The PDK used here is IHP SG13G2 with a modified .lib file: the timing, capacitance and power values were changed, while the .lef, .gds and wire RC files are unchanged. All results below are for the modified .lib, and differ from what the original PDK gives.

<file path="src/rtl/cpu_ctrl_pkg.sv">
// Shared definitions for the microcoded CPU sequencer: control-word bit map,
// state encoding and the supported opcodes.
package cpu_ctrl_pkg;

  localparam int unsigned CTRL_W = 36;

  localparam int unsigned CTRL_RW         = 0;
  localparam int unsigned CTRL_ADL_ABL    = 1;
  localparam int unsigned CTRL_ADH_ABH    = 2;
  localparam int unsigned CTRL_ZERO_ADL0  = 3;
  localparam int unsigned CTRL_ZERO_ADL1  = 4;
  localparam int unsigned CTRL_ZERO_ADL2  = 5;
  localparam int unsigned CTRL_DL_ADL     = 6;
  localparam int unsigned CTRL_DL_ADH     = 7;
  localparam int unsigned CTRL_DL_DB      = 8;
  localparam int unsigned CTRL_ADL_PCL    = 9;
  localparam int unsigned CTRL_ADH_PCH    = 10;
  localparam int unsigned CTRL_PCL_ADL    = 11;
  localparam int unsigned CTRL_PCH_ADH    = 12;
  localparam int unsigned CTRL_I_PC       = 13;
  localparam int unsigned CTRL_PCL_PCL    = 14;
  localparam int unsigned CTRL_PCH_PCH    = 15;
  localparam int unsigned CTRL_AC_SB      = 16;
  localparam int unsigned CTRL_X_SB       = 17;
  localparam int unsigned CTRL_Y_SB       = 18;
  localparam int unsigned CTRL_SB_AC      = 19;
  localparam int unsigned CTRL_SB_X       = 20;
  localparam int unsigned CTRL_SB_Y       = 21;
  localparam int unsigned CTRL_SB_DB      = 22;
  localparam int unsigned CTRL_S_ADL      = 23;
  localparam int unsigned CTRL_S_SB       = 24;
  localparam int unsigned CTRL_SB_S       = 25;
  localparam int unsigned CTRL_ADD_ADL    = 26;
  localparam int unsigned CTRL_ADD_SB     = 27;
  localparam int unsigned CTRL_ADH_SB     = 28;
  localparam int unsigned CTRL_SB_ADH     = 29;
  localparam int unsigned CTRL_ZERO_ADH0  = 30;
  localparam int unsigned CTRL_ZERO_ADH17 = 31;
  localparam int unsigned CTRL_DB_ADD     = 32;
  localparam int unsigned CTRL_SB_ADD     = 33;
  localparam int unsigned CTRL_AC_DB      = 34;
  localparam int unsigned CTRL_P_DB       = 35;

  localparam logic [CTRL_W-1:0] CTRL_IDLE = 36'h0_0000_0001;

  localparam logic [7:0] OP_NOP     = 8'hEA;
  localparam logic [7:0] OP_TAX     = 8'hAA;
  localparam logic [7:0] OP_TAY     = 8'hA8;
  localparam logic [7:0] OP_TXA     = 8'h8A;
  localparam logic [7:0] OP_TYA     = 8'h98;
  localparam logic [7:0] OP_LDA_IMM = 8'hA9;
  localparam logic [7:0] OP_LDX_IMM = 8'hA2;
  localparam logic [7:0] OP_LDY_IMM = 8'hA0;
  localparam logic [7:0] OP_JMP_ABS = 8'h4C;

  // Vector-load and JMP operand-load cycles are identical (same strobes, same
  // successor), so V2/J2 share StPcl and V3/J3 share StPch.
  typedef enum logic [3:0] {
    StR0      = 4'd0,
    StR1      = 4'd1,
    StV0      = 4'd2,
    StV1      = 4'd3,
    StPcl     = 4'd4,
    StPch     = 4'd5,
    StFetch   = 4'd6,
    StWaitOp  = 4'd7,
    StXfer    = 4'd8,
    StOpr     = 4'd9,
    StOprWait = 4'd10,
    StOprLoad = 4'd11,
    StJ0      = 4'd12,
    StJ1      = 4'd13,
    StJam     = 4'd14
  } state_e;

  function automatic state_e op_to_state(input logic [7:0] op);
    case (op)
      OP_NOP:                             return StFetch;
      OP_TAX, OP_TAY, OP_TXA, OP_TYA:     return StXfer;
      OP_LDA_IMM, OP_LDX_IMM, OP_LDY_IMM: return StOpr;
      OP_JMP_ABS:                         return StJ0;
      default:                            return StJam;
    endcase
  endfunction

endpackage

</file>
<file path="src/rtl/cpu_sequencer_if.sv">
// Sequencer-side bus: opcode data and ready in, control word and status out.
interface cpu_sequencer_if;
  import cpu_ctrl_pkg::*;

  logic [7:0]        i_data;
  logic              i_rdy;
  logic [CTRL_W-1:0] o_ctrl;
  logic              o_sync;
  logic              o_jam;
  logic [3:0]        o_state;

  modport master (input i_data, i_rdy, output o_ctrl, o_sync, o_jam, o_state);
  modport slave  (output i_data, i_rdy, input o_ctrl, o_sync, o_jam, o_state);
endinterface

</file>
<file path="src/rtl/ctrl_encoder.sv">
// Combinational decode of sequencer state and IR into datapath control strobes.
module ctrl_encoder
  import cpu_ctrl_pkg::*;
(
  input  state_e            i_state,
  input  logic [7:0]        i_ir,
  input  logic              i_rdy,
  output logic [CTRL_W-1:0] o_ctrl,
  output logic              o_sync,
  output logic              o_jam
);

  logic w_run;

  assign w_run = i_rdy || (i_state inside {StR0, StR1, StJam});

  always_comb begin
    o_ctrl = CTRL_IDLE;
    o_sync = 1'b0;
    o_jam  = (i_state == StJam);
    if (w_run) begin
      unique case (i_state)
        StV0: begin
          o_ctrl[CTRL_ZERO_ADL0] = 1'b1;
          o_ctrl[CTRL_ZERO_ADL1] = 1'b1;
          o_ctrl[CTRL_ADL_ABL]   = 1'b1;
          o_ctrl[CTRL_ADH_ABH]   = 1'b1;
        end
        StV1: begin
          o_ctrl[CTRL_ZERO_ADL1] = 1'b1;
          o_ctrl[CTRL_ADL_ABL]   = 1'b1;
        end
        StPcl: begin
          o_ctrl[CTRL_DL_ADL]  = 1'b1;
          o_ctrl[CTRL_ADL_PCL] = 1'b1;
        end
        StPch: begin
          o_ctrl[CTRL_DL_ADH]  = 1'b1;
          o_ctrl[CTRL_ADH_PCH] = 1'b1;
        end
        StFetch, StOpr, StJ0, StJ1: begin
          o_ctrl[CTRL_PCL_ADL] = 1'b1;
          o_ctrl[CTRL_PCH_ADH] = 1'b1;
          o_ctrl[CTRL_ADL_ABL] = 1'b1;
          o_ctrl[CTRL_ADH_ABH] = 1'b1;
          o_ctrl[CTRL_I_PC]    = 1'b1;
          o_ctrl[CTRL_PCL_PCL] = 1'b1;
          o_ctrl[CTRL_PCH_PCH] = 1'b1;
          o_sync = (i_state == StFetch);
        end
        StXfer: begin
          case (i_ir)
            OP_TAX:  begin o_ctrl[CTRL_AC_SB] = 1'b1; o_ctrl[CTRL_SB_X]  = 1'b1; end
            OP_TAY:  begin o_ctrl[CTRL_AC_SB] = 1'b1; o_ctrl[CTRL_SB_Y]  = 1'b1; end
            OP_TXA:  begin o_ctrl[CTRL_X_SB]  = 1'b1; o_ctrl[CTRL_SB_AC] = 1'b1; end
            OP_TYA:  begin o_ctrl[CTRL_Y_SB]  = 1'b1; o_ctrl[CTRL_SB_AC] = 1'b1; end
            default: ;
          endcase
        end
        StOprLoad: begin
          o_ctrl[CTRL_DL_DB] = 1'b1;
          o_ctrl[CTRL_SB_DB] = 1'b1;
          case (i_ir)
            OP_LDA_IMM: o_ctrl[CTRL_SB_AC] = 1'b1;
            OP_LDX_IMM: o_ctrl[CTRL_SB_X]  = 1'b1;
            OP_LDY_IMM: o_ctrl[CTRL_SB_Y]  = 1'b1;
            default:    ;
          endcase
        end
        default: ;
      endcase
    end
  end

endmodule

</file>
<file path="src/rtl/cpu_sequencer.sv">
// CPU control sequencer: state register, instruction register and next-state
// logic; strobe decode lives in ctrl_encoder.
module cpu_sequencer
  import cpu_ctrl_pkg::*;
(
  input  logic            i_clk,
  input  logic            i_reset,
  cpu_sequencer_if.master io_bus
);

  state_e     r_state, w_state_d;
  logic [7:0] r_ir, w_ir_d;
  logic       w_hold;

  always_ff @(posedge i_clk or posedge i_reset) begin
    if (i_reset) begin
      r_state <= StR0;
      r_ir    <= OP_NOP;
    end else begin
      r_state <= w_state_d;
      r_ir    <= w_ir_d;
    end
  end

  // Reset cycles and JAM ignore i_rdy.
  assign w_hold = !io_bus.i_rdy && !(r_state inside {StR0, StR1, StJam});

  always_comb begin
    w_state_d = r_state;
    w_ir_d    = r_ir;
    if (!w_hold) begin
      unique case (r_state)
        StR0:      w_state_d = StR1;
        StR1:      w_state_d = StV0;
        StV0:      w_state_d = StV1;
        StV1:      w_state_d = StPcl;
        StPcl:     w_state_d = StPch;
        StPch:     w_state_d = StFetch;
        StFetch:   w_state_d = StWaitOp;
        StWaitOp: begin
          w_ir_d    = io_bus.i_data;
          w_state_d = op_to_state(io_bus.i_data);
        end
        StXfer:    w_state_d = StFetch;
        StOpr:     w_state_d = StOprWait;
        StOprWait: w_state_d = StOprLoad;
        StOprLoad: w_state_d = StFetch;
        StJ0:      w_state_d = StJ1;
        StJ1:      w_state_d = StPcl;
        StJam:     w_state_d = StJam;
        default:   w_state_d = StR0;
      endcase
    end
  end

  ctrl_encoder u_ctrl_encoder (
    .i_state (r_state),
    .i_ir    (r_ir),
    .i_rdy   (io_bus.i_rdy),
    .o_ctrl  (io_bus.o_ctrl),
    .o_sync  (io_bus.o_sync),
    .o_jam   (io_bus.o_jam)
  );

  assign io_bus.o_state = r_state;

endmodule

</file>
<file path="src/flat_wrapper.sv">
// flat-port wrapper written by rule: the top's interface ports become plain ports
module cpu_sequencer_flat import cpu_ctrl_pkg::*;
  (i_clk, i_reset, io_bus_i_data, io_bus_i_rdy, io_bus_o_ctrl, io_bus_o_sync, io_bus_o_jam, io_bus_o_state);
  cpu_sequencer_if io_bus_i ();
  input  logic i_clk;
  input  logic i_reset;
  input wire logic [$bits(io_bus_i.i_data)-1:0] io_bus_i_data;
  input wire logic [$bits(io_bus_i.i_rdy)-1:0] io_bus_i_rdy;
  output wire logic [$bits(io_bus_i.o_ctrl)-1:0] io_bus_o_ctrl;
  output wire logic [$bits(io_bus_i.o_sync)-1:0] io_bus_o_sync;
  output wire logic [$bits(io_bus_i.o_jam)-1:0] io_bus_o_jam;
  output wire logic [$bits(io_bus_i.o_state)-1:0] io_bus_o_state;
  assign io_bus_i.i_data = io_bus_i_data;
  assign io_bus_i.i_rdy = io_bus_i_rdy;
  assign io_bus_o_ctrl = io_bus_i.o_ctrl;
  assign io_bus_o_sync = io_bus_i.o_sync;
  assign io_bus_o_jam = io_bus_i.o_jam;
  assign io_bus_o_state = io_bus_i.o_state;
  cpu_sequencer u_core (.i_clk(i_clk), .i_reset(i_reset), .io_bus(io_bus_i));
endmodule
</file>
<file path="config.mk">
export PLATFORM = ihp-sg13g2
export DESIGN_NAME = cpu_sequencer_flat
export DESIGN_NICKNAME = d
export VERILOG_FILES = /design/src/rtl/cpu_ctrl_pkg.sv /design/src/rtl/cpu_sequencer_if.sv /design/src/rtl/ctrl_encoder.sv /design/src/rtl/cpu_sequencer.sv /design/src/flat_wrapper.sv
export SDC_FILE = /design/constraint.sdc
export NUM_CORES = 1
export LEC_CHECK = 0
export BUFFER_PORTS_ARGS = -buffer_cell sg13g2_buf_2
export CORE_AREA = 20 20 83 86
export DETAILED_ROUTE_END_ITERATION = 16
export DIE_AREA = 0 0 103 106
export LIB_FILES = /design/modified/sg13g2_stdcell_typ_1p20V_25C.lib
export PLACE_DENSITY = 0.91
export SETUP_SLACK_MARGIN = 0.5
export SYNTH_ARGS = -nofsm -noshare
export SYNTH_HDL_FRONTEND = slang
export SYNTH_SLANG_ARGS = --single-unit
</file>
<file path="constraint.sdc">
create_clock -name i_clk -period 1.57 [get_ports i_clk]
set_input_delay 0.157 -clock i_clk [delete_from_list [all_inputs] [get_ports i_clk]]
set_output_delay 0.157 -clock i_clk [all_outputs]
set_load 0.03 [all_outputs]
</file>
<file path="ihp-sg13g2_excerpts/config.mk">
# Excerpt of ihp-sg13g2/config.mk
# A value set with ?= is a default, which the design's own settings replace.
export DONT_USE_CELLS += \
sg13g2_lgcp_1 \
sg13g2_sighold \
sg13g2_slgcp_1 \
sg13g2_dfrbp_2
export IO_PLACER_V ?= Metal2
export IO_PLACER_H ?= Metal3
export MIN_ROUTING_LAYER    ?= Metal2
export MAX_ROUTING_LAYER    ?= Metal5
</file>
<file path="ihp-sg13g2_excerpts/tech.lef">
# Excerpt of ihp-sg13g2/lef/sg13g2_tech.lef
LAYER Metal2
  TYPE ROUTING ;
  DIRECTION VERTICAL ;
  PITCH 0.48 ;
  WIDTH 0.20 ;
END Metal2
LAYER Metal3
  TYPE ROUTING ;
  DIRECTION HORIZONTAL ;
  PITCH 0.42 ;
  WIDTH 0.20 ;
END Metal3
LAYER Metal4
  TYPE ROUTING ;
  DIRECTION VERTICAL ;
  PITCH 0.48 ;
  WIDTH 0.20 ;
END Metal4
LAYER Metal5
  TYPE ROUTING ;
  DIRECTION HORIZONTAL ;
  PITCH 0.42 ;
  WIDTH 0.20 ;
END Metal5
# Excerpt of ihp-sg13g2/lef/sg13g2_stdcell.lef
SITE CoreSite
  CLASS CORE ;
  SIZE 0.48 BY 3.78 ;
END CoreSite
</file>
<file path="ihp-sg13g2_excerpts/setRC.tcl">
# Excerpt of ihp-sg13g2/setRC.tcl
# Resistance in kohm and capacitance in pF, per um of wire. Final timing uses extracted values instead.
set_layer_rc -layer Metal2 -resistance 2.53519E-03 -capacitance 1.69121E-04
set_layer_rc -layer Metal3 -resistance 1.54329E-03 -capacitance 1.82832E-04
set_layer_rc -layer Metal4 -resistance 6.31424E-04 -capacitance 1.66454E-04
set_layer_rc -layer Metal5 -resistance 6.84051E-04 -capacitance 8.57431E-05
set_wire_rc -signal -resistance 2.07259E-03 -capacitance 1.73072E-04
set_wire_rc -clock -resistance 2.48603E-03 -capacitance 1.44812E-04
</file>
<file path="ihp-sg13g2_excerpts/modified/cells.lib">
/* modified .lib: these are not the original PDK's values */
/* An excerpt, not the whole library; the values are the modified ones that the flow read. Cells:
   for some kinds of gate, the type with the most instances after synthesis of run 1. Some cells of
   the worst setup path after layout of run 1 are included. Some of that path's arcs have their
   delay table, with only the index points near the path's slews and loads. Further tables are
   examples, with their first few index points only. Everything else is left out. */
/* /design/modified/sg13g2_stdcell_typ_1p20V_25C.lib (modified) */
library (sg13g2_stdcell_typ_1p20V_25C) {
  delay_model : table_lookup;
  capacitive_load_unit (1,pf);
  leakage_power_unit : "1pW";
  time_unit : "1ns";
  voltage_unit : "1V";
  input_threshold_pct_fall : 50;
  input_threshold_pct_rise : 50;
  nom_voltage : 1.2;
  output_threshold_pct_fall : 50;
  output_threshold_pct_rise : 50;
  slew_lower_threshold_pct_fall : 20;
  slew_lower_threshold_pct_rise : 20;
  slew_upper_threshold_pct_fall : 80;
  slew_upper_threshold_pct_rise : 80;
  power_lut_template (POWER_7x7ds1) {
    variable_1 : input_transition_time;
    variable_2 : total_output_net_capacitance;
  }
  lu_table_template (TIMING_DELAY_7x7ds1) {
    variable_1 : input_net_transition;
    variable_2 : total_output_net_capacitance;
  }
  power_lut_template (passive_POWER_7x1ds1) {
    variable_1 : input_transition_time;
  }
  cell (sg13g2_a22oi_1) {
    area : 10.8486;
    cell_leakage_power : 76.3758;
    pin (Y) {
      direction : "output";
      function : "!((A1*A2)+(B1*B2))";
      timing () {
        related_pin : "A1";
        timing_sense : negative_unate;
        timing_type : combinational;
        cell_rise (TIMING_DELAY_7x7ds1) {
          index_1 ("0.0186, 0.0966");
          index_2 ("0.001, 0.0234, 0.039");
          values ( \
            "0.0324452, 0.11133, 0.165445", \
            "0.0492168, 0.131314, 0.185652" \
          );
        }
      }
    }
    pin (A1) {
      direction : "input";
      capacitance : 0.00437609;
    }
    pin (A2) {
      direction : "input";
      capacitance : 0.00436492;
    }
    pin (B1) {
      direction : "input";
      capacitance : 0.0042834;
    }
    pin (B2) {
      direction : "input";
      capacitance : 0.0042517;
    }
  }
  cell (sg13g2_and2_1) {
    area : 9.072;
    cell_leakage_power : 90.8226;
    pin (X) {
      direction : "output";
      function : "(A*B)";
      timing () {
        related_pin : "A";
        timing_sense : positive_unate;
        timing_type : combinational;
        cell_rise (TIMING_DELAY_7x7ds1) {
          index_1 ("0.0186, 0.0966, 0.174");
          index_2 ("0.001, 0.0234");
          values ( \
            "0.0371266, 0.0756459", \
            "0.0551528, 0.0942172", \
            "0.0669822, 0.106509" \
          );
        }
      }
    }
    pin (A) {
      direction : "input";
      capacitance : 0.00386469;
    }
    pin (B) {
      direction : "input";
      capacitance : 0.0038549;
    }
  }
  cell (sg13g2_buf_1) {
    area : 7.2576;
    cell_leakage_power : 105.904;
    pin (X) {
      direction : "output";
      function : "A";
      timing () {
        related_pin : "A";
        timing_sense : positive_unate;
        timing_type : combinational;
        cell_fall (TIMING_DELAY_7x7ds1) {
          index_1 ("0.0966, 0.174");
          index_2 ("0.001, 0.0234");
          values ( \
            "0.0726591, 0.120816", \
            "0.0896079, 0.138944" \
          );
        }
      }
      internal_power () {
        related_pin : "A";
        rise_power (POWER_7x7ds1) {
          index_1 ("0.0186, 0.0966, 0.174");
          index_2 ("0.001, 0.0234");
          values ( \
            "0.00422867, 0.00453207", \
            "0.00402786, 0.00427654", \
            "0.00405597, 0.0042384" \
          );
        }
      }
    }
    pin (A) {
      direction : "input";
      capacitance : 0.00289714;
    }
  }
  cell (sg13g2_buf_2) {
    area : 9.072;
    pin (X) {
      direction : "output";
      function : "A";
      timing () {
        related_pin : "A";
        timing_sense : positive_unate;
        timing_type : combinational;
        cell_rise (TIMING_DELAY_7x7ds1) {
          index_1 ("0.0186, 0.0966, 0.174");
          index_2 ("0.001, 0.0468");
          values ( \
            "0.0476581, 0.107272", \
            "0.0794821, 0.140015", \
            "0.100073, 0.161865" \
          );
        }
      }
    }
    pin (A) {
      direction : "input";
      capacitance : 0.00335265;
    }
  }
  cell (sg13g2_dfrbpq_1) {
    area : 48.9888;
    cell_leakage_power : 280.784;
    pin (Q) {
      direction : "output";
      function : "IQ";
    }
    pin (CLK) {
      direction : "input";
      capacitance : 0.00329592;
      internal_power () {
        rise_power (passive_POWER_7x1ds1) {
          index_1 ("0.0186, 0.0966");
          values ( \
            "0.0114887, 0.0110869" \
          );
        }
      }
    }
    pin (D) {
      direction : "input";
      capacitance : 0.00168935;
    }
    pin (RESET_B) {
      direction : "input";
      capacitance : 0.00605313;
    }
    ff (IQ,IQN) {
      clear : "RESET_B'";
      clocked_on : "CLK";
      next_state : "D";
    }
  }
  cell (sg13g2_dfrbpq_2) {
    area : 50.8032;
    pin (Q) {
      direction : "output";
      function : "IQ";
      timing () {
        related_pin : "CLK";
        timing_sense : non_unate;
        timing_type : rising_edge;
        cell_fall (TIMING_DELAY_7x7ds1) {
          index_1 ("0.0186, 0.0966");
          index_2 ("0.001, 0.0468, 0.078");
          values ( \
            "0.110085, 0.151252, 0.17439", \
            "0.134886, 0.176005, 0.199169" \
          );
        }
      }
    }
    pin (CLK) {
      direction : "input";
      capacitance : 0.00330708;
    }
    pin (D) {
      direction : "input";
      capacitance : 0.0016937;
    }
    pin (RESET_B) {
      direction : "input";
      capacitance : 0.00610556;
    }
    ff (IQ,IQN) {
      clear : "RESET_B'";
      clocked_on : "CLK";
      next_state : "D";
    }
  }
  cell (sg13g2_inv_1) {
    area : 5.4432;
    cell_leakage_power : 31.5016;
    pin (Y) {
      direction : "output";
      function : "!(A)";
      timing () {
        related_pin : "A";
        timing_sense : negative_unate;
        timing_type : combinational;
        cell_rise (TIMING_DELAY_7x7ds1) {
          index_1 ("0.0186, 0.0966, 0.174");
          index_2 ("0.001, 0.0234, 0.039");
          values ( \
            "0.0172743, 0.0713134, 0.107635", \
            "0.0334601, 0.106998, 0.144767", \
            "0.0415458, 0.135265, 0.177439" \
          );
        }
      }
    }
    pin (A) {
      direction : "input";
      capacitance : 0.0029248;
    }
  }
  cell (sg13g2_mux2_1) {
    area : 18.144;
    cell_leakage_power : 221.705;
    pin (X) {
      direction : "output";
      function : "(!S*A0)+(S*A1)";
      timing () {
        related_pin : "A0";
        timing_sense : positive_unate;
        timing_type : combinational;
        cell_rise (TIMING_DELAY_7x7ds1) {
          index_1 ("0.0186, 0.0966, 0.174");
          index_2 ("0.001, 0.0234");
          values ( \
            "0.0575442, 0.108982", \
            "0.0834113, 0.135091", \
            "0.101014, 0.153344" \
          );
        }
      }
    }
    pin (A0) {
      direction : "input";
      capacitance : 0.00342008;
    }
    pin (A1) {
      direction : "input";
      capacitance : 0.00354807;
    }
    pin (S) {
      direction : "input";
      capacitance : 0.00621188;
    }
  }
  cell (sg13g2_nand2_1) {
    area : 7.2576;
    cell_leakage_power : 43.0602;
    pin (Y) {
      direction : "output";
      function : "!(A*B)";
    }
    pin (A) {
      direction : "input";
      capacitance : 0.00389601;
    }
    pin (B) {
      direction : "input";
      capacitance : 0.00402046;
    }
  }
  cell (sg13g2_nand4_1) {
    area : 10.8864;
    pin (Y) {
      direction : "output";
      function : "!(A*B*C*D)";
      timing () {
        related_pin : "A";
        timing_sense : negative_unate;
        timing_type : combinational;
        cell_fall (TIMING_DELAY_7x7ds1) {
          index_1 ("0.0186, 0.0966, 0.174, 0.3294");
          index_2 ("0.001, 0.0234");
          values ( \
            "0.0359996, 0.148812", \
            "0.0524688, 0.169786", \
            "0.0640729, 0.190729", \
            "0.080681, 0.228579" \
          );
        }
      }
    }
    pin (A) {
      direction : "input";
      capacitance : 0.00387589;
    }
    pin (B) {
      direction : "input";
      capacitance : 0.00406396;
    }
    pin (C) {
      direction : "input";
      capacitance : 0.00408924;
    }
    pin (D) {
      direction : "input";
      capacitance : 0.00404911;
    }
  }
  cell (sg13g2_nor2_1) {
    area : 7.2576;
    cell_leakage_power : 45.6079;
    pin (Y) {
      direction : "output";
      function : "!(A+B)";
    }
    pin (A) {
      direction : "input";
      capacitance : 0.00398329;
    }
    pin (B) {
      direction : "input";
      capacitance : 0.00382397;
    }
  }
  cell (sg13g2_nor4_1) {
    area : 10.8864;
    pin (Y) {
      direction : "output";
      function : "!(A+B+C+D)";
      timing () {
        related_pin : "C";
        timing_sense : negative_unate;
        timing_type : combinational;
        cell_rise (TIMING_DELAY_7x7ds1) {
          index_1 ("0.0186, 0.0966");
          index_2 ("0.001, 0.0234");
          values ( \
            "0.0761525, 0.284347", \
            "0.0948215, 0.304502" \
          );
        }
      }
    }
    pin (A) {
      direction : "input";
      capacitance : 0.00391264;
    }
    pin (B) {
      direction : "input";
      capacitance : 0.00393393;
    }
    pin (C) {
      direction : "input";
      capacitance : 0.00389375;
    }
    pin (D) {
      direction : "input";
      capacitance : 0.00371069;
    }
  }
  cell (sg13g2_nor4_2) {
    area : 21.7728;
    pin (Y) {
      direction : "output";
      function : "!(A+B+C+D)";
      timing () {
        related_pin : "B";
        timing_sense : negative_unate;
        timing_type : combinational;
        cell_rise (TIMING_DELAY_7x7ds1) {
          index_1 ("0.0186, 0.0966");
          index_2 ("0.001, 0.0468");
          values ( \
            "0.0829936, 0.297343", \
            "0.102782, 0.318168" \
          );
        }
      }
    }
    pin (A) {
      direction : "input";
      capacitance : 0.00754413;
    }
    pin (B) {
      direction : "input";
      capacitance : 0.00748948;
    }
    pin (C) {
      direction : "input";
      capacitance : 0.0074304;
    }
    pin (D) {
      direction : "input";
      capacitance : 0.0072495;
    }
  }
  cell (sg13g2_o21ai_1) {
    area : 9.072;
    cell_leakage_power : 83.5824;
    pin (Y) {
      direction : "output";
      function : "!((A1+A2)*B1)";
      timing () {
        related_pin : "A1";
        timing_sense : negative_unate;
        timing_type : combinational;
        cell_rise (TIMING_DELAY_7x7ds1) {
          index_1 ("0.0186, 0.0966");
          index_2 ("0.001, 0.0234");
          values ( \
            "0.0634994, 0.212446", \
            "0.0905809, 0.24323" \
          );
        }
      }
      internal_power () {
        related_pin : "B1";
        rise_power (POWER_7x7ds1) {
          index_1 ("0.0186, 0.0966, 0.174");
          index_2 ("0.001, 0.0234, 0.039");
          values ( \
            "0.00132913, 0.00173218, 0.0017262", \
            "0.00120876, 0.00154695, 0.00157753", \
            "0.00132513, 0.00143342, 0.00154043" \
          );
        }
      }
    }
    pin (A1) {
      direction : "input";
      capacitance : 0.00428187;
    }
    pin (A2) {
      direction : "input";
      capacitance : 0.00424256;
    }
    pin (B1) {
      direction : "input";
      capacitance : 0.00407623;
    }
  }
  cell (sg13g2_or2_1) {
    area : 9.072;
    cell_leakage_power : 71.2349;
    pin (X) {
      direction : "output";
      function : "(A+B)";
      timing () {
        related_pin : "A";
        timing_sense : positive_unate;
        timing_type : combinational;
        cell_rise (TIMING_DELAY_7x7ds1) {
          index_1 ("0.0186, 0.0966");
          index_2 ("0.001, 0.0234, 0.039");
          values ( \
            "0.0298744, 0.0648407, 0.0878602", \
            "0.0495711, 0.0848148, 0.107862" \
          );
        }
      }
    }
    pin (A) {
      direction : "input";
      capacitance : 0.00301187;
    }
    pin (B) {
      direction : "input";
      capacitance : 0.00280249;
    }
  }
  cell (sg13g2_tiehi) {
    area : 7.2576;
    cell_leakage_power : 37.1623;
    pin (L_HI) {
      direction : "output";
      function : "1";
    }
  }
  cell (sg13g2_xor2_1) {
    area : 14.5152;
    cell_leakage_power : 136.765;
    pin (X) {
      direction : "output";
      function : "(A^B)";
      timing () {
        related_pin : "A";
        timing_sense : non_unate;
        timing_type : combinational;
        cell_rise (TIMING_DELAY_7x7ds1) {
          index_1 ("0.0186, 0.0966, 0.174");
          index_2 ("0.001, 0.0234, 0.039");
          values ( \
            "0.0546154, 0.17732, 0.261361", \
            "0.0812258, 0.208103, 0.292417", \
            "0.0975105, 0.234016, 0.319036" \
          );
        }
      }
    }
    pin (A) {
      direction : "input";
      capacitance : 0.0074114;
    }
    pin (B) {
      direction : "input";
      capacitance : 0.00662494;
    }
  }
}
</file>
(results with the modified .lib)
# Word-level counts from Yosys, hierarchy flattened
# Index checks and enable logic that the tools add are counted.
# word_totals
out_inout_bits	42
wordCells	75
reg_bits	12
# op_classes
bitwise	1
muxes	25
n_reduce_logical	17
eq_ne	30
# ops
op	count
== test 8 bit, second input constant	15
one-hot mux 4 bit (12 select lines)	1
== test 4 bit, second input constant	7
two-way mux 1 bit	18
two-way mux 17 bit	1
== test 4 x 3 -> 1 bit, second input constant	4
one-hot mux 4 bit (4 select lines)	1
== test 4 x 2 -> 1 bit, second input constant	2
== test 8 x 7 -> 1 bit, second input constant	1
OR reduction 2 bit	4
OR reduction 4 bit	2
one-hot mux 3 bit (2 select lines)	1
OR reduction 3 bit	2
OR reduction 6 bit	1
two-way mux 5 bit	1
OR reduction 5 bit	1
== test 4 x 1 -> 1 bit, second input constant	1
zero test 4 bit	1
two-way mux 4 bit	1
two-way mux 3 bit	1
nonzero test 3 bit	1
zero test 1 bit	2
AND reduction 2 bit	1
logical AND 1 bit	1
other kinds (2)	2

# Logic depth before layout (Yosys ltp)
# Gate-level depths: netlist of run 1.
# depth
depth_word	6
mapped_depth	6
depth_no_buf	4

# By module
# Synthesis of run 1 repeated with hierarchy kept, for this count alone.
# hier_totals
hier_cells	167
hier_area_um2	2053.8
# by_module_without_submodules
mod	cells_per_inst	area_each_um2	instances	seq_area_each_um2
cpu_sequencer	93	1433.3	1	587.9
ctrl_encoder	74	620.5	1	0.0

# Worst setup path after synthesis of run 1
# Ideal clock, no wire load.
# synth_timing
kind	register to output
from	reg u_core.r_state[1] (netlist: u_core.io_bus.o_state[1])
to	out io_bus_o_ctrl[19]
required_time_ns	1.413
path_slack_ns	0.421
path_buffers	2
path_stages_with_launch	7
arrival_time_ns	0.992
path_cell_list	dfrbpq_1 > buf_2 > buf_2 > nand2_1 > nor2_1 > a22oi_1 > o21ai_1
# synth_via
elab_chain_len	4
# synth_rtl
element	line_no	rtl
from (decl)	cpu_sequencer.sv:11	state_e r_state, w_state_d;
from (signal assigned)	cpu_sequencer.sv:17	r_state <= StR0;
from (signal assigned)	cpu_sequencer.sv:20	r_state <= w_state_d;
== test 4 x 1 -> 1 bit, or another cell as far along	ctrl_encoder.sv:15	assign w_run = i_rdy || (i_state inside {StR0, StR1, StJam});
nonzero test 3 bit	ctrl_encoder.sv:15	
logical OR 1 bit	ctrl_encoder.sv:15	
two-way mux 17 bit *	ctrl_encoder.sv:21	if (w_run) begin
to (decl)	flat_wrapper.sv:9	output wire logic [$bits(io_bus_i.o_ctrl)-1:0] io_bus_o_ctrl;
# Every way passes the cells marked *; elsewhere a longest branch is shown, timed or not.

# Worst setup path after layout of run 1
# layout_timing
from	reg u_core.r_state[2] (netlist: u_core.io_bus.o_state[2])
to	out io_bus_o_ctrl[18]
# Same word-level chain as after synthesis.

# Use of the excerpt's cells after synthesis of run 1
# synth_cell_usage
cell_type	count	total_area_um2
buf_1	26	188.7
o21ai_1	16	145.2
nand2_1	15	108.9
dfrbpq_1	12	587.9
inv_1	12	65.3
nor2_1	8	58.1
nor4_1	6	65.3
a22oi_1	5	54.2
nand4_1	4	43.5
and2_1	4	36.3
or2_1	4	36.3
mux2_1	2	36.3
buf_2	2	18.1
nor4_2	1	21.8
xor2_1	1	14.5
tiehi	1	7.3
types not in the excerpt (15)	45	469.9
all cells	164	1957.5

# Cell delays on the worst setup path of the routed design of run 1
# Loads are pin plus wire capacitance. Wire resistance can move a delay away from a plain table lookup.
# layout_launch
kind	register to output
launch_clk_at_ns	0.1450
# layout_path_arcs
cell_type	arc	edges	wire_delay_in_ns	input_slew_ns	output_load_pF	arc_delay_ns
dfrbpq_2	CLK -> Q	rise -> fall	0.0000	0.0574	0.0292	0.1474
nor4_2	B -> Y	fall -> rise	0.0006	0.0378	0.0098	0.1293
nand4_1	A -> Y	rise -> fall	0.0001	0.1110	0.0136	0.1215
buf_1	A -> X	fall -> fall	0.0001	0.1162	0.0063	0.0885
nor4_1	C -> Y	fall -> rise	0.0001	0.0270	0.0041	0.1072
buf_2	A -> X	rise -> rise	0.0000	0.1032	0.0327	0.1229
# layout_capture
arrival_time_ns	0.8630
required_time_ns	1.4130
path_slack_ns	0.5500

(results with the modified .lib)
==> run_results.csv, run 1 <==
group,metric,value,unit
floorplanning,core,3774,um2
grt,grt.metal4_usage,0.09195,%
timing,maxSlewViolCount,0,
yosys,synth-seq-cells,12,
final_layout,regArea,591.5,um2
clock_network,cts_tree,"done",
floorplanning,die_h,106,um
worst_setup_path,critical_path_class,"reg2out",
grt,grt.busiest_layer,"Metal2",
worst_setup_path,arrival,0.86,ns
worst_setup_path,crit_path_end,"io_bus_o_ctrl[18]",
grt,grt-ovfl-total,0,
yosys,synth_flop_cell,"dfrbpq_1",
timing,fin_worst_skew,0.0002167,ns
power,cellLeakagePower,64.40,nW
floorplanning,die_x,103,um
grt,grt_util_metal2,15.31,%
worst_setup_path,reg2reg_slack,0.62,ns
clock_network,cts_buffer_depth,2,
detailed_routing,routed_wirelength,4697,um
placement,portBuffers,37,
grt,grt_use_metal3,8.262,%
power,p_per_area,728.6,nW/um2
grt,antenna_found_initial,0,
final_layout,multiInputGateArea,1076,um2
clock_network,clockRootBuffer,"buf_2",
detailed_routing,wire_per_inst,23.02,um
timing,setup_violations,0,
timing,clock.fmax,980.3,MHz
power,intPower,0.9047,mW
power,p_comb_share,51.4,%
worst_setup_path,cp-startpoint,"u_core.io_bus.o_state[2]$_DFFE_PP0N_",
power,vdd_ir_drop_max,10970,uV
worst_setup_path,critPathMaxFanout,6,
power,swShare,46.74,%
final_layout,nFillCells,227,
floorplanning,taps,0,
timing,drv_fanout,0,
yosys,synth_top_area_share,30.03,%
clock_network,numCtsBuffers,3,
final_layout,layout.nets,217,
timing,tns,0,ns
detailed_routing,drt_iter0_drc,73,
detailed_routing,drc,0,
yosys,syn_area_per_cell,11.94,um2
timing,rsz0062_at_grt,"true",
worst_setup_path,cp-end-kind,"primary output",
worst_setup_path,worstReg2RegEnd,"u_core.io_bus.o_state[0]$_DFFE_PP0N_",
run,max_cap_viol_count,0,
final_layout,syn_to_final_growth,19.09,%
floorplanning,ioPinCount,53,
detailed_routing,via_per_inst,5.892,
grt,grt_use_total,5.645,%
floorplanning,dieArea,10920,um2
timing,period_share,64.97,%
yosys,synth_area_leaders,"dfrbpq_1 (30%), buf_1 (9.6%), o21ai_1 (7.4%)",
detailed_routing,vias,1202,
worst_setup_path,cp_slowest_cell,"dfrbpq_2",
floorplanning,rows,16,
detailed_routing,drtAntennaViolNets,0,
worst_setup_path,worstPathRequired,1.41,ns
power,power.share.clock,5.5,%
grt,grt_pass1_vias,1148,
yosys,syn_area,1958,um2
worst_setup_path,r2r-start,"u_core.io_bus.o_state[1]$_DFFE_PP0N_",
timing,slew-limit-headroom,91.06,%
floorplanning,start_util,51.88,%
placement,dp.final_hpwl,3772,um
worst_setup_path,cp-start-kind,"register",
clock_network,htreeDepth,1,
worst_setup_path,critical_path.cell_chain,"nor4_2, nand4_1, buf_1, nor4_1, buf_2",
timing,period_minus_slack,1.020,ns
yosys,synth_warnings,1,
power,p_seq_share,43.1,%
run_status,outcome,"completed",
final_layout,num_antenna_cells,0,
yosys,syn_inst,164,
clock_network,clock_latency,0.15,ns
placement,routabilityCongestion,0.5367,
timing,worst_slew_pin_slew,0.2241,ns
power,p_switching,0.7939,mW
detailed_routing,drtPass1Iterations,4,
grt,grt_max_degree,9,
final_layout,drive_gt1_share,24.02,%
clock_network,clock_sinks,12,
worst_setup_path,worst-r2r-cell-count,6,
grt,grt_pass1_wl,6904,um
clock_network,clkTransAtPathRegs,0.06,ns
worst_setup_path,slowest_delay,0.15,ns
timing,holdWs,0.1525,ns
yosys,yosysTopAreaCell,"dfrbpq_1",
yosys,ys_seq_area_share,30.03,%
min_path,hold_path_class,"in2reg",
yosys,ys_types,31,
timing,hold_viol,0,
[power groups by stage]
stage / sequential [mW] / clock (mW) / combinational, mW
CTS: 0.733 / 0.0966 / 0.834
floorplan: 0.759 / 0 / 0.596
detailed placement: 0.738 / 0 / 0.829
global placement: 0.732 / 0 / 0.811
finish: 0.733 / 0.0930 / 0.873
global route: 0.746 / 0.109 / 0.951
[cells in the mapped netlist, types with 5 or more instances]
master	number
nand2_1	15
o21ai_1	16
a21oi_1	5
a22oi_1	5
nor4_1	6
dfrbpq_1	12
nor2_1	8
nor2b_1	7
nand2b_1	8
inv_1	12
buf_1	26
nor3_1	7
[placed cells by master (no fill, tap or decap), types with 3 or more instances in the layout]
cell type | synthesis | layout
or2_1 | 4 | 4
tielo | 1 | 14
or4_1 | 3 | 3
and2_1 | 4 | 4
dfrbpq_1 | 12 | 10
nand2_1 | 15 | 15
a22oi_1 | 5 | 5
nor3_1 | 7 | 7
o21ai_1 | 16 | 16
nand4_1 | 4 | 4
nand3_1 | 3 | 3
nor2b_1 | 7 | 6
nor2_1 | 8 | 7
and3_1 | 3 | 3
nand2b_1 | 8 | 8
inv_1 | 12 | 12
nor4_1 | 6 | 6
buf_2 | 2 | 42
buf_1 | 26 | 13
a21oi_1 | 5 | 5
[worst min path at each step]
stage                                          start                    endpoint  slack [ns]  cells after the start
final                               io_bus_i_data[7]  u_core.r_ir[7]$_DFFE_PP1P_        0.15                      2
after global routing                io_bus_i_data[7]  u_core.r_ir[7]$_DFFE_PP1P_        0.15                      2
after CTS                           io_bus_i_data[7]  u_core.r_ir[7]$_DFFE_PP1P_        0.15                      2
after detailed placement  u_core.r_ir[7]$_DFFE_PP1P_  u_core.r_ir[7]$_DFFE_PP1P_        0.19                      2
after global placement    u_core.r_ir[7]$_DFFE_PP1P_  u_core.r_ir[7]$_DFFE_PP1P_        0.19                      2
after floorplan           u_core.r_ir[7]$_DFFE_PP1P_  u_core.r_ir[7]$_DFFE_PP1P_        0.18                      2
[per-stage QoR]
| stage | cells | cell area, um2 | util [%] | setup slack, ns | total power [mW] |
|---|---|---|---|---|---|
| after global routing | 204 | 2332 | 61.78 | 0.4885 | 1.806 |
| after floorplan | 177 | 2056 | - | 0.4979 | 1.354 |
| after detailed placement | 197 | 2257 | 59.81 | 0.6074 | 1.567 |
| after global placement | 197 | 2257 | 59.81 | 0.6514 | 1.543 |
| final | 204 | 2332 | 61.78 | 0.5499 | 1.699 |
| after CTS | 200 | 2288 | 60.62 | 0.5226 | 1.664 |
[cell families (layout without fill, tap and decap cells)]
kind of cell	count (synthesis)	in the layout	share of synthesized area [%]
simple gates	77	77	37.35
xor+xnor	1	1	0.7415
buf+inv	41	68	14.64
mux	2	2	1.854
flops	12	12	30.03
compound gates	29	29	14.63
other cells	2	15	0.7415
[sequential cells by signal (all words and copies together), names as in the netlist]
name and cells:
u_core.io_bus.o_state 4, u_core.r_ir 8
[repair_timing]
| action | CTS | global route |
|---|---|---|
| endpoints found under the setup margin | 2 | 3 |
| setup buffers | 0 | 4 |
| hold buffers | 0 | 0 |
| resized for setup | 2 | 5 |
| endpoints found under the hold margin | 0 | 0 |
| gates cloned | 0 | 0 |
| pin swaps | 1 | 2 |
[worst max-delay path, delay by kind of cell, from the launching register on]
family	cells	cell delay, ns
buffers and inverters	2	0.21
and+or+nand+nor	3	0.36
DFF	1	0.15
[metal layers]
metal	wire length, um	share of wire, %	up-vias
Metal1	-	-	619
Metal2	2572	55	544
Metal3	1974	42	39
Metal4	150	3.2	0
Metal5	0	0	-
[layout make-up]
cell class                      instances  area share, %
Timing Repair Buffer                   53          19.84
Clock buffer                            3          1.167
Tie cell                               15          4.669
Sequential cell                        12          25.37
Multi-Input combinational cell        109          46.15
Inverter                               12          2.802
Note: power is estimated with default switching activity, not from simulation.
==> run 2, diff against run 1 <==
--- a/config.mk
+++ b/config.mk
@@ -6,11 +6,11 @@
 export NUM_CORES = 1
 export LEC_CHECK = 0
 export BUFFER_PORTS_ARGS = -buffer_cell sg13g2_buf_2
-export CORE_AREA = 20 20 83 86
+export CORE_AREA = 20 20 84 87
 export DETAILED_ROUTE_END_ITERATION = 16
-export DIE_AREA = 0 0 103 106
+export DIE_AREA = 0 0 104 107
 export LIB_FILES = /design/modified/sg13g2_stdcell_typ_1p20V_25C.lib
-export PLACE_DENSITY = 0.91
+export PLACE_DENSITY = 0.89
 export SETUP_SLACK_MARGIN = 0.5
 export SYNTH_ARGS = -nofsm -noshare
 export SYNTH_HDL_FRONTEND = slang
==> constraint.sdc (replaced) <==
create_clock -name i_clk -period 1 [get_ports i_clk]
set_input_delay 0.1 -clock i_clk [delete_from_list [all_inputs] [get_ports i_clk]]
set_output_delay 0.1 -clock i_clk [all_outputs]
set_load 0.03 [all_outputs]
(results with the modified .lib)
==> run 2 against run 1 <==
Effect of this change:
- the run now ends with setup timing unresolved
- via count rose by 27%
- sequential power grew 64%
- flip-flop and latch count unchanged
- critical endpoint is now io_bus_o_ctrl[19]
- largest cell class is now non-clock buffers
- largest power group unchanged
==> run_results.csv, run 2 (synthesis gave the netlist of run 1 again) <==
group,metric,value,unit
timing,hold_viol,0,
worst_setup_path,slowest_delay,0.17,ns
timing,setup_violations,4,
worst_setup_path,critical_path.cell_chain,"buf_1, nand3b_1, nor2_2, a22oi_1, o21ai_1, buf_2",
worst_setup_path,cp-start-kind,"register",
timing,period_minus_slack,1.028,ns
detailed_routing,drtPass1Iterations,4,
run_status,failed_checks,"setup timing",
power,power.total,3.915,mW
detailed_routing,drt_iter0_drc,176,
timing,worst_slew_pin_slew,0.2434,ns
grt,grt_pass1_vias,1251,
placement,dp_slack,0.1931,ns
floorplanning,core,4102,um2
power,vdd_ir_drop_max,9530,uV
placement,dp.final_hpwl,3845,um
floorplanning,dieArea,11130,um2
placement,dp.cells,201,
grt,grt_use_total,7.130,%
timing,slew-limit-headroom,90.29,%
final_layout,final_common_cell,"buf_2",
worst_setup_path,arrival,0.93,ns
clock_network,clkTransAtPathRegs,0.08,ns
floorplanning,taps,0,
run_status,outcome,"finished with violations",
timing,setup_ws,-0.02830,ns
worst_setup_path,reg2reg_slack,0.06,ns
min_path,hold_path_class,"in2reg",
worst_setup_path,cp-end-kind,"primary output",
final_layout,final_cells,240,
placement,routabilityCongestion,0.5337,
clock_network,clockRootBuffer,"buf_2",
timing,holdWs,0.08943,ns
timing,rsz0062_at_grt,"true",
timing,period_share,102.8,%
detailed_routing,drc,0,
timing,fin_worst_skew,0.0005468,ns
timing,clock.fmax,972.5,MHz
detailed_routing,drtAntennaViolNets,0,
floorplanning,start_util,47.72,%
grt,grt_pass1_wl,8532,um
grt,antenna_found_initial,0,
clock_network,clock_latency,0.16,ns
timing,maxSlewViolCount,0,
detailed_routing,routed_wirelength,7279,um
worst_setup_path,critPathMaxFanout,4,
final_layout,fin_area,3279,um2
floorplanning,rows,17,
grt,grt_max_degree,9,
final_layout,num_antenna_cells,0,
clock_network,clock_sinks,12,
power,p_per_area,1194,nW/um2
placement,dpl-instance-area,2386,um2
final_layout,largest-register,"u_core.r_ir",
placement,portBuffers,37,
worst_setup_path,critical_path_class,"reg2out",
clock_network,cts_tree,"done",
clock_network,htreeDepth,1,
run,max_cap_viol_count,0,
detailed_routing,via_per_inst,6.379,
clock_network,cts_buffer_depth,2,
worst_setup_path,cp_slowest_cell,"dfrbpq_2",
detailed_routing,wire_per_inst,30.33,um
worst_setup_path,worstPathRequired,0.90,ns
floorplanning,ioPinCount,53,
clock_network,numCtsBuffers,3,
timing,tns,-0.04809,ns
power,cellLeakagePower,68.38,nW
final_layout,syn_to_final_growth,67.47,%
final_layout,layout.nets,252,
floorplanning,die_x,104,um
grt,grt-ovfl-total,0,
final_layout,final_cell_mix,"buf_2 (30), buf_1 (26), buf_8 (26)",
final_layout,fin_util,79.92,%
detailed_routing,vias,1531,
final_layout,drive_gt1_share,42.08,%
timing,drv_fanout,0,
floorplanning,die_h,107,um
final_layout,largest_register_ffs,8,
[run 2: changes by cell type in the layout (fill, tap and decap cells not counted), sizes merged]
cell	delta
buf	+36
[run 2: path summary, 6_finish.rpt]
| path | cells past startpoint | to | start |
|---|---|---|---|
| worst max-delay path | 6 | io_bus_o_ctrl[19] | u_core.io_bus.o_state[0]$_DFFE_PP0N_ |
| worst min-delay path | 2 | u_core.r_ir[3]$_DFFE_PP1P_ | io_bus_i_data[3] |
| worst max register to register | 7 | u_core.r_ir[7]$_DFFE_PP1P_ | u_core.io_bus.o_state[2]$_DFFE_PP0N_ |
| worst min register to register | 2 | u_core.r_ir[6]$_DFFE_PP1P_ | u_core.r_ir[6]$_DFFE_PP1P_ |
| max in group asynchronous | 3 | u_core.io_bus.o_state[1]$_DFFE_PP0N_ | i_reset |
| min in group asynchronous | 2 | u_core.r_ir[5]$_DFFE_PP1P_ | i_reset |
[run 2: where the power goes]
group / internal (mW) / switching (mW) / total (mW)
clock: 0.0536 / 0.137 / 0.191
combinational: 1.05 / 1.47 / 2.52
sequential: 1.01 / 0.188 / 1.20
total: 2.12 / 1.80 / 3.91
[run 2: routing by layer]
| layer | share of wire [%] | wire length [um] | track usage [%] |
|---|---|---|---|
| Metal4 | 13 | 960 | 0.3683 |
| Metal2 | 50 | 3638 | 21.78 |
| Metal3 | 37 | 2675 | 8.556 |
| Metal5 | 0.055 | 4 | 0 |
[run 2: cell type report]
class | instances | area (um2)
Timing Repair Buffer | 88 | 1277
Multi-Input combinational cell | 109 | 1185
Fill cell | 145 | 823.7
Sequential cell | 12 | 598.8
Tie cell | 15 | 108.9
Inverter | 12 | 74.39
Clock buffer | 4 | 34.47
[run 2: timing repair]
item,CTS,global route
pin swaps,7,16
gates resized for setup,47,38
setup buffers,19,16
hold buffers,0,0
endpoints found under the hold margin,0,0
endpoints found under the setup margin,37,39
[run 2: critical path: cells and delay by family, from the launching register on]
family	cells	cell delay, ns
AND/OR/NAND/NOR	2	0.22
AO/OA/AOI/OAI	2	0.16
flip-flops	1	0.17
buffers and inverters	2	0.21
==> run 3, diff against run 2 <==
--- a/config.mk
+++ b/config.mk
@@ -6,11 +6,11 @@
 export NUM_CORES = 1
 export LEC_CHECK = 0
 export BUFFER_PORTS_ARGS = -buffer_cell sg13g2_buf_2
-export CORE_AREA = 20 20 84 87
+export CORE_AREA = 20 20 108 111
 export DETAILED_ROUTE_END_ITERATION = 16
-export DIE_AREA = 0 0 104 107
+export DIE_AREA = 0 0 128 131
 export LIB_FILES = /design/modified/sg13g2_stdcell_typ_1p20V_25C.lib
-export PLACE_DENSITY = 0.89
+export PLACE_DENSITY = 0.56
 export SETUP_SLACK_MARGIN = 0.5
 export SYNTH_ARGS = -nofsm -noshare
 export SYNTH_HDL_FRONTEND = slang
(results with the modified .lib)
==> run 3 against run 2 <==
Effect of this change:
- clock power rose by 6%
- power fell by 8.6%
- the run now ends clean
- maximum frequency is 11% higher
==> run_results.csv, run 3 (synthesis gave the netlist of run 1 again) <==
group,metric,value,unit
run_status,outcome,"completed",
timing,setup_violations,0,
detailed_routing,wire_per_inst,23.21,um
clock_network,postCtsHoldBufs,0,
final_layout,largest-register,"u_core.r_ir",
timing,period_minus_slack,0.9289,ns
timing,slew-limit-headroom,91.48,%
power,p_per_area,1134,nW/um2
clock_network,clkTransAtPathRegs,0.04,ns
timing,rsz0062_at_grt,"true",
timing,hold_viol,0,
worst_setup_path,worstPathRequired,0.90,ns
final_layout,syn_to_final_growth,61.26,%
clock_network,clockRootBuffer,"buf_4",
floorplanning,taps,0,
grt,grt_max_degree,9,
detailed_routing,drc,0,
final_layout,final_cell_mix,"buf_2 (26), buf_8 (25), o21ai_1 (16)",
detailed_routing,routed_wirelength,5316,um
detailed_routing,drtAntennaViolNets,0,
placement,portBuffers,37,
worst_setup_path,critical_path_class,"reg2out",
timing,clock.fmax,1077,MHz
worst_setup_path,cp-start-kind,"register",
detailed_routing,top_layer_used,"Metal4",
detailed_routing,drt_iter0_drc,27,
grt,grt_pass1_wl,8136,um
clock_network,cts_buffer_depth,2,
grt,grt-ovfl-total,0,
timing,worst_slew_pin_slew,0.2136,ns
final_layout,largest_register_ffs,8,
detailed_routing,wl_metal3,2060,um
worst_setup_path,slowest_delay,0.13,ns
detailed_routing,drtPass1Iterations,4,
final_layout,layout.nets,241,
detailed_routing,via_per_inst,5.349,
floorplanning,core,7637,um2
min_path,min_from,"io_bus_i_data[7]",
floorplanning,die_x,128,um
final_layout,nFillCells,490,
final_layout,final_common_cell,"buf_2",
timing,maxSlewViolCount,0,
grt,grt_use_total,4.286,%
floorplanning,die_h,131,um
worst_setup_path,crit_top_cell,"buf_2",
grt,grt_pass1_vias,1252,
clock_network,clock_sinks,12,
timing,tns,0,ns
final_layout,drive_gt1_share,45.41,%
worst_setup_path,cp-end-kind,"primary output",
placement,dp.final_hpwl,4107,um
worst_setup_path,critPathMaxFanout,2,
detailed_routing,vias,1225,
power,vdd_ir_drop_max,3842,uV
grt,antenna_found_initial,0,
timing,period_share,92.89,%
worst_setup_path,path_delay_family,"simple AND/OR/NAND/NOR gates",
detailed_routing,metal2_length,3200,um
final_layout,num_antenna_cells,0,
detailed_routing,dr_wl_metal4,56,um
final_layout,fin_util,41.34,%
worst_setup_path,critical_path.cell_chain,"nor4_2, buf_2, and4_1, a22oi_1, o21ai_1, buf_2",
clock_network,htreeDepth,1,
clock_network,clock_latency,0.15,ns
floorplanning,start_util,25.64,%
worst_setup_path,r2r-start,"u_core.io_bus.o_state[1]$_DFFE_PP0N_",
clock_network,cts_tree,"done",
floorplanning,dieArea,16770,um2
min_path,hold_path_class,"in2reg",
floorplanning,ioPinCount,53,
timing,drv_fanout,0,
floorplanning,rows,23,
placement,routabilityCongestion,0.4995,
worst_setup_path,cp_slowest_cell,"dfrbpq_2",
worst_setup_path,cp-startpoint,"u_core.io_bus.o_state[1]$_DFFE_PP0N_",
timing,holdWs,0.09019,ns
clock_network,numCtsBuffers,3,
worst_setup_path,crit_buf_inv,2,
power,cellLeakagePower,204.0,nW
timing,fin_worst_skew,0.003883,ns
worst_setup_path,arrival,0.83,ns
run,max_cap_viol_count,0,
run 3: cell count changes in the layout (fill, tap and decap cells not counted), moves of 2 or more:
cell	delta
buf_1	-11
buf_4	+7
buf_2	-4
buf_16	-2
run 3: layer usage:
metal	up-vias	GRT usage [%]
Metal5	-	0
Metal4	0	0
Metal3	17	6.093
Metal2	542	11.63
Metal1	666	-
run 3: report_power, final:
part | switching (mW) | internal, mW
registers | 0.157 | 1.02
clock network | 0.112 | 0.0903
logic | 1.27 | 0.935
run 3: worst paths after layout:
path / endpoint / slack, ns / cells after the start
worst max register to register: u_core.io_bus.o_state[2]$_DFFE_PP0N_ / 0.09 / 10
worst min-delay path: u_core.r_ir[7]$_DFFE_PP1P_ / 0.09 / 2
max in group asynchronous: u_core.io_bus.o_state[1]$_DFFE_PP0N_ / 0.56 / 3
worst min register to register: u_core.r_ir[7]$_DFFE_PP1P_ / 0.20 / 2
worst max-delay path: io_bus_o_ctrl[19] / 0.07 / 6
min in group asynchronous: u_core.r_ir[4]$_DFFE_PP0P_ / 0.18 / 2
run 3: final cells by class:
type / count / area [um2] / share of cell area [%]
timing repair buffer: 77 / 1132 / 35.86
clock buffer: 4 / 50.80 / 1.609
inverter: 12 / 76.20 / 2.414
sequential: 12 / 598.8 / 18.97
multi-input combinational: 109 / 1190 / 37.70
tie: 15 / 108.9 / 3.448
run 3: repair_timing:
item	4_1_cts	5_1_grt
pin swaps	13	17
setup buffers	13	11
endpoints found under the setup margin	38	39
hold endpoints to repair	0	0
gates resized for setup	62	24
run 3: through the flow:
step           setup WS, ns  power, mW  instance area, um2  cells
6_report            0.07111      3.579                3157    229
5_1_grt            0.005525      3.775                3157    229
4_1_cts             0.06825      3.239                2889    218
3_5_place_dp         0.1653      2.577                2373    201
3_3_place_gp         0.1684      2.577                2373    201
2_1_floorplan        0.1270      2.422                2295    177
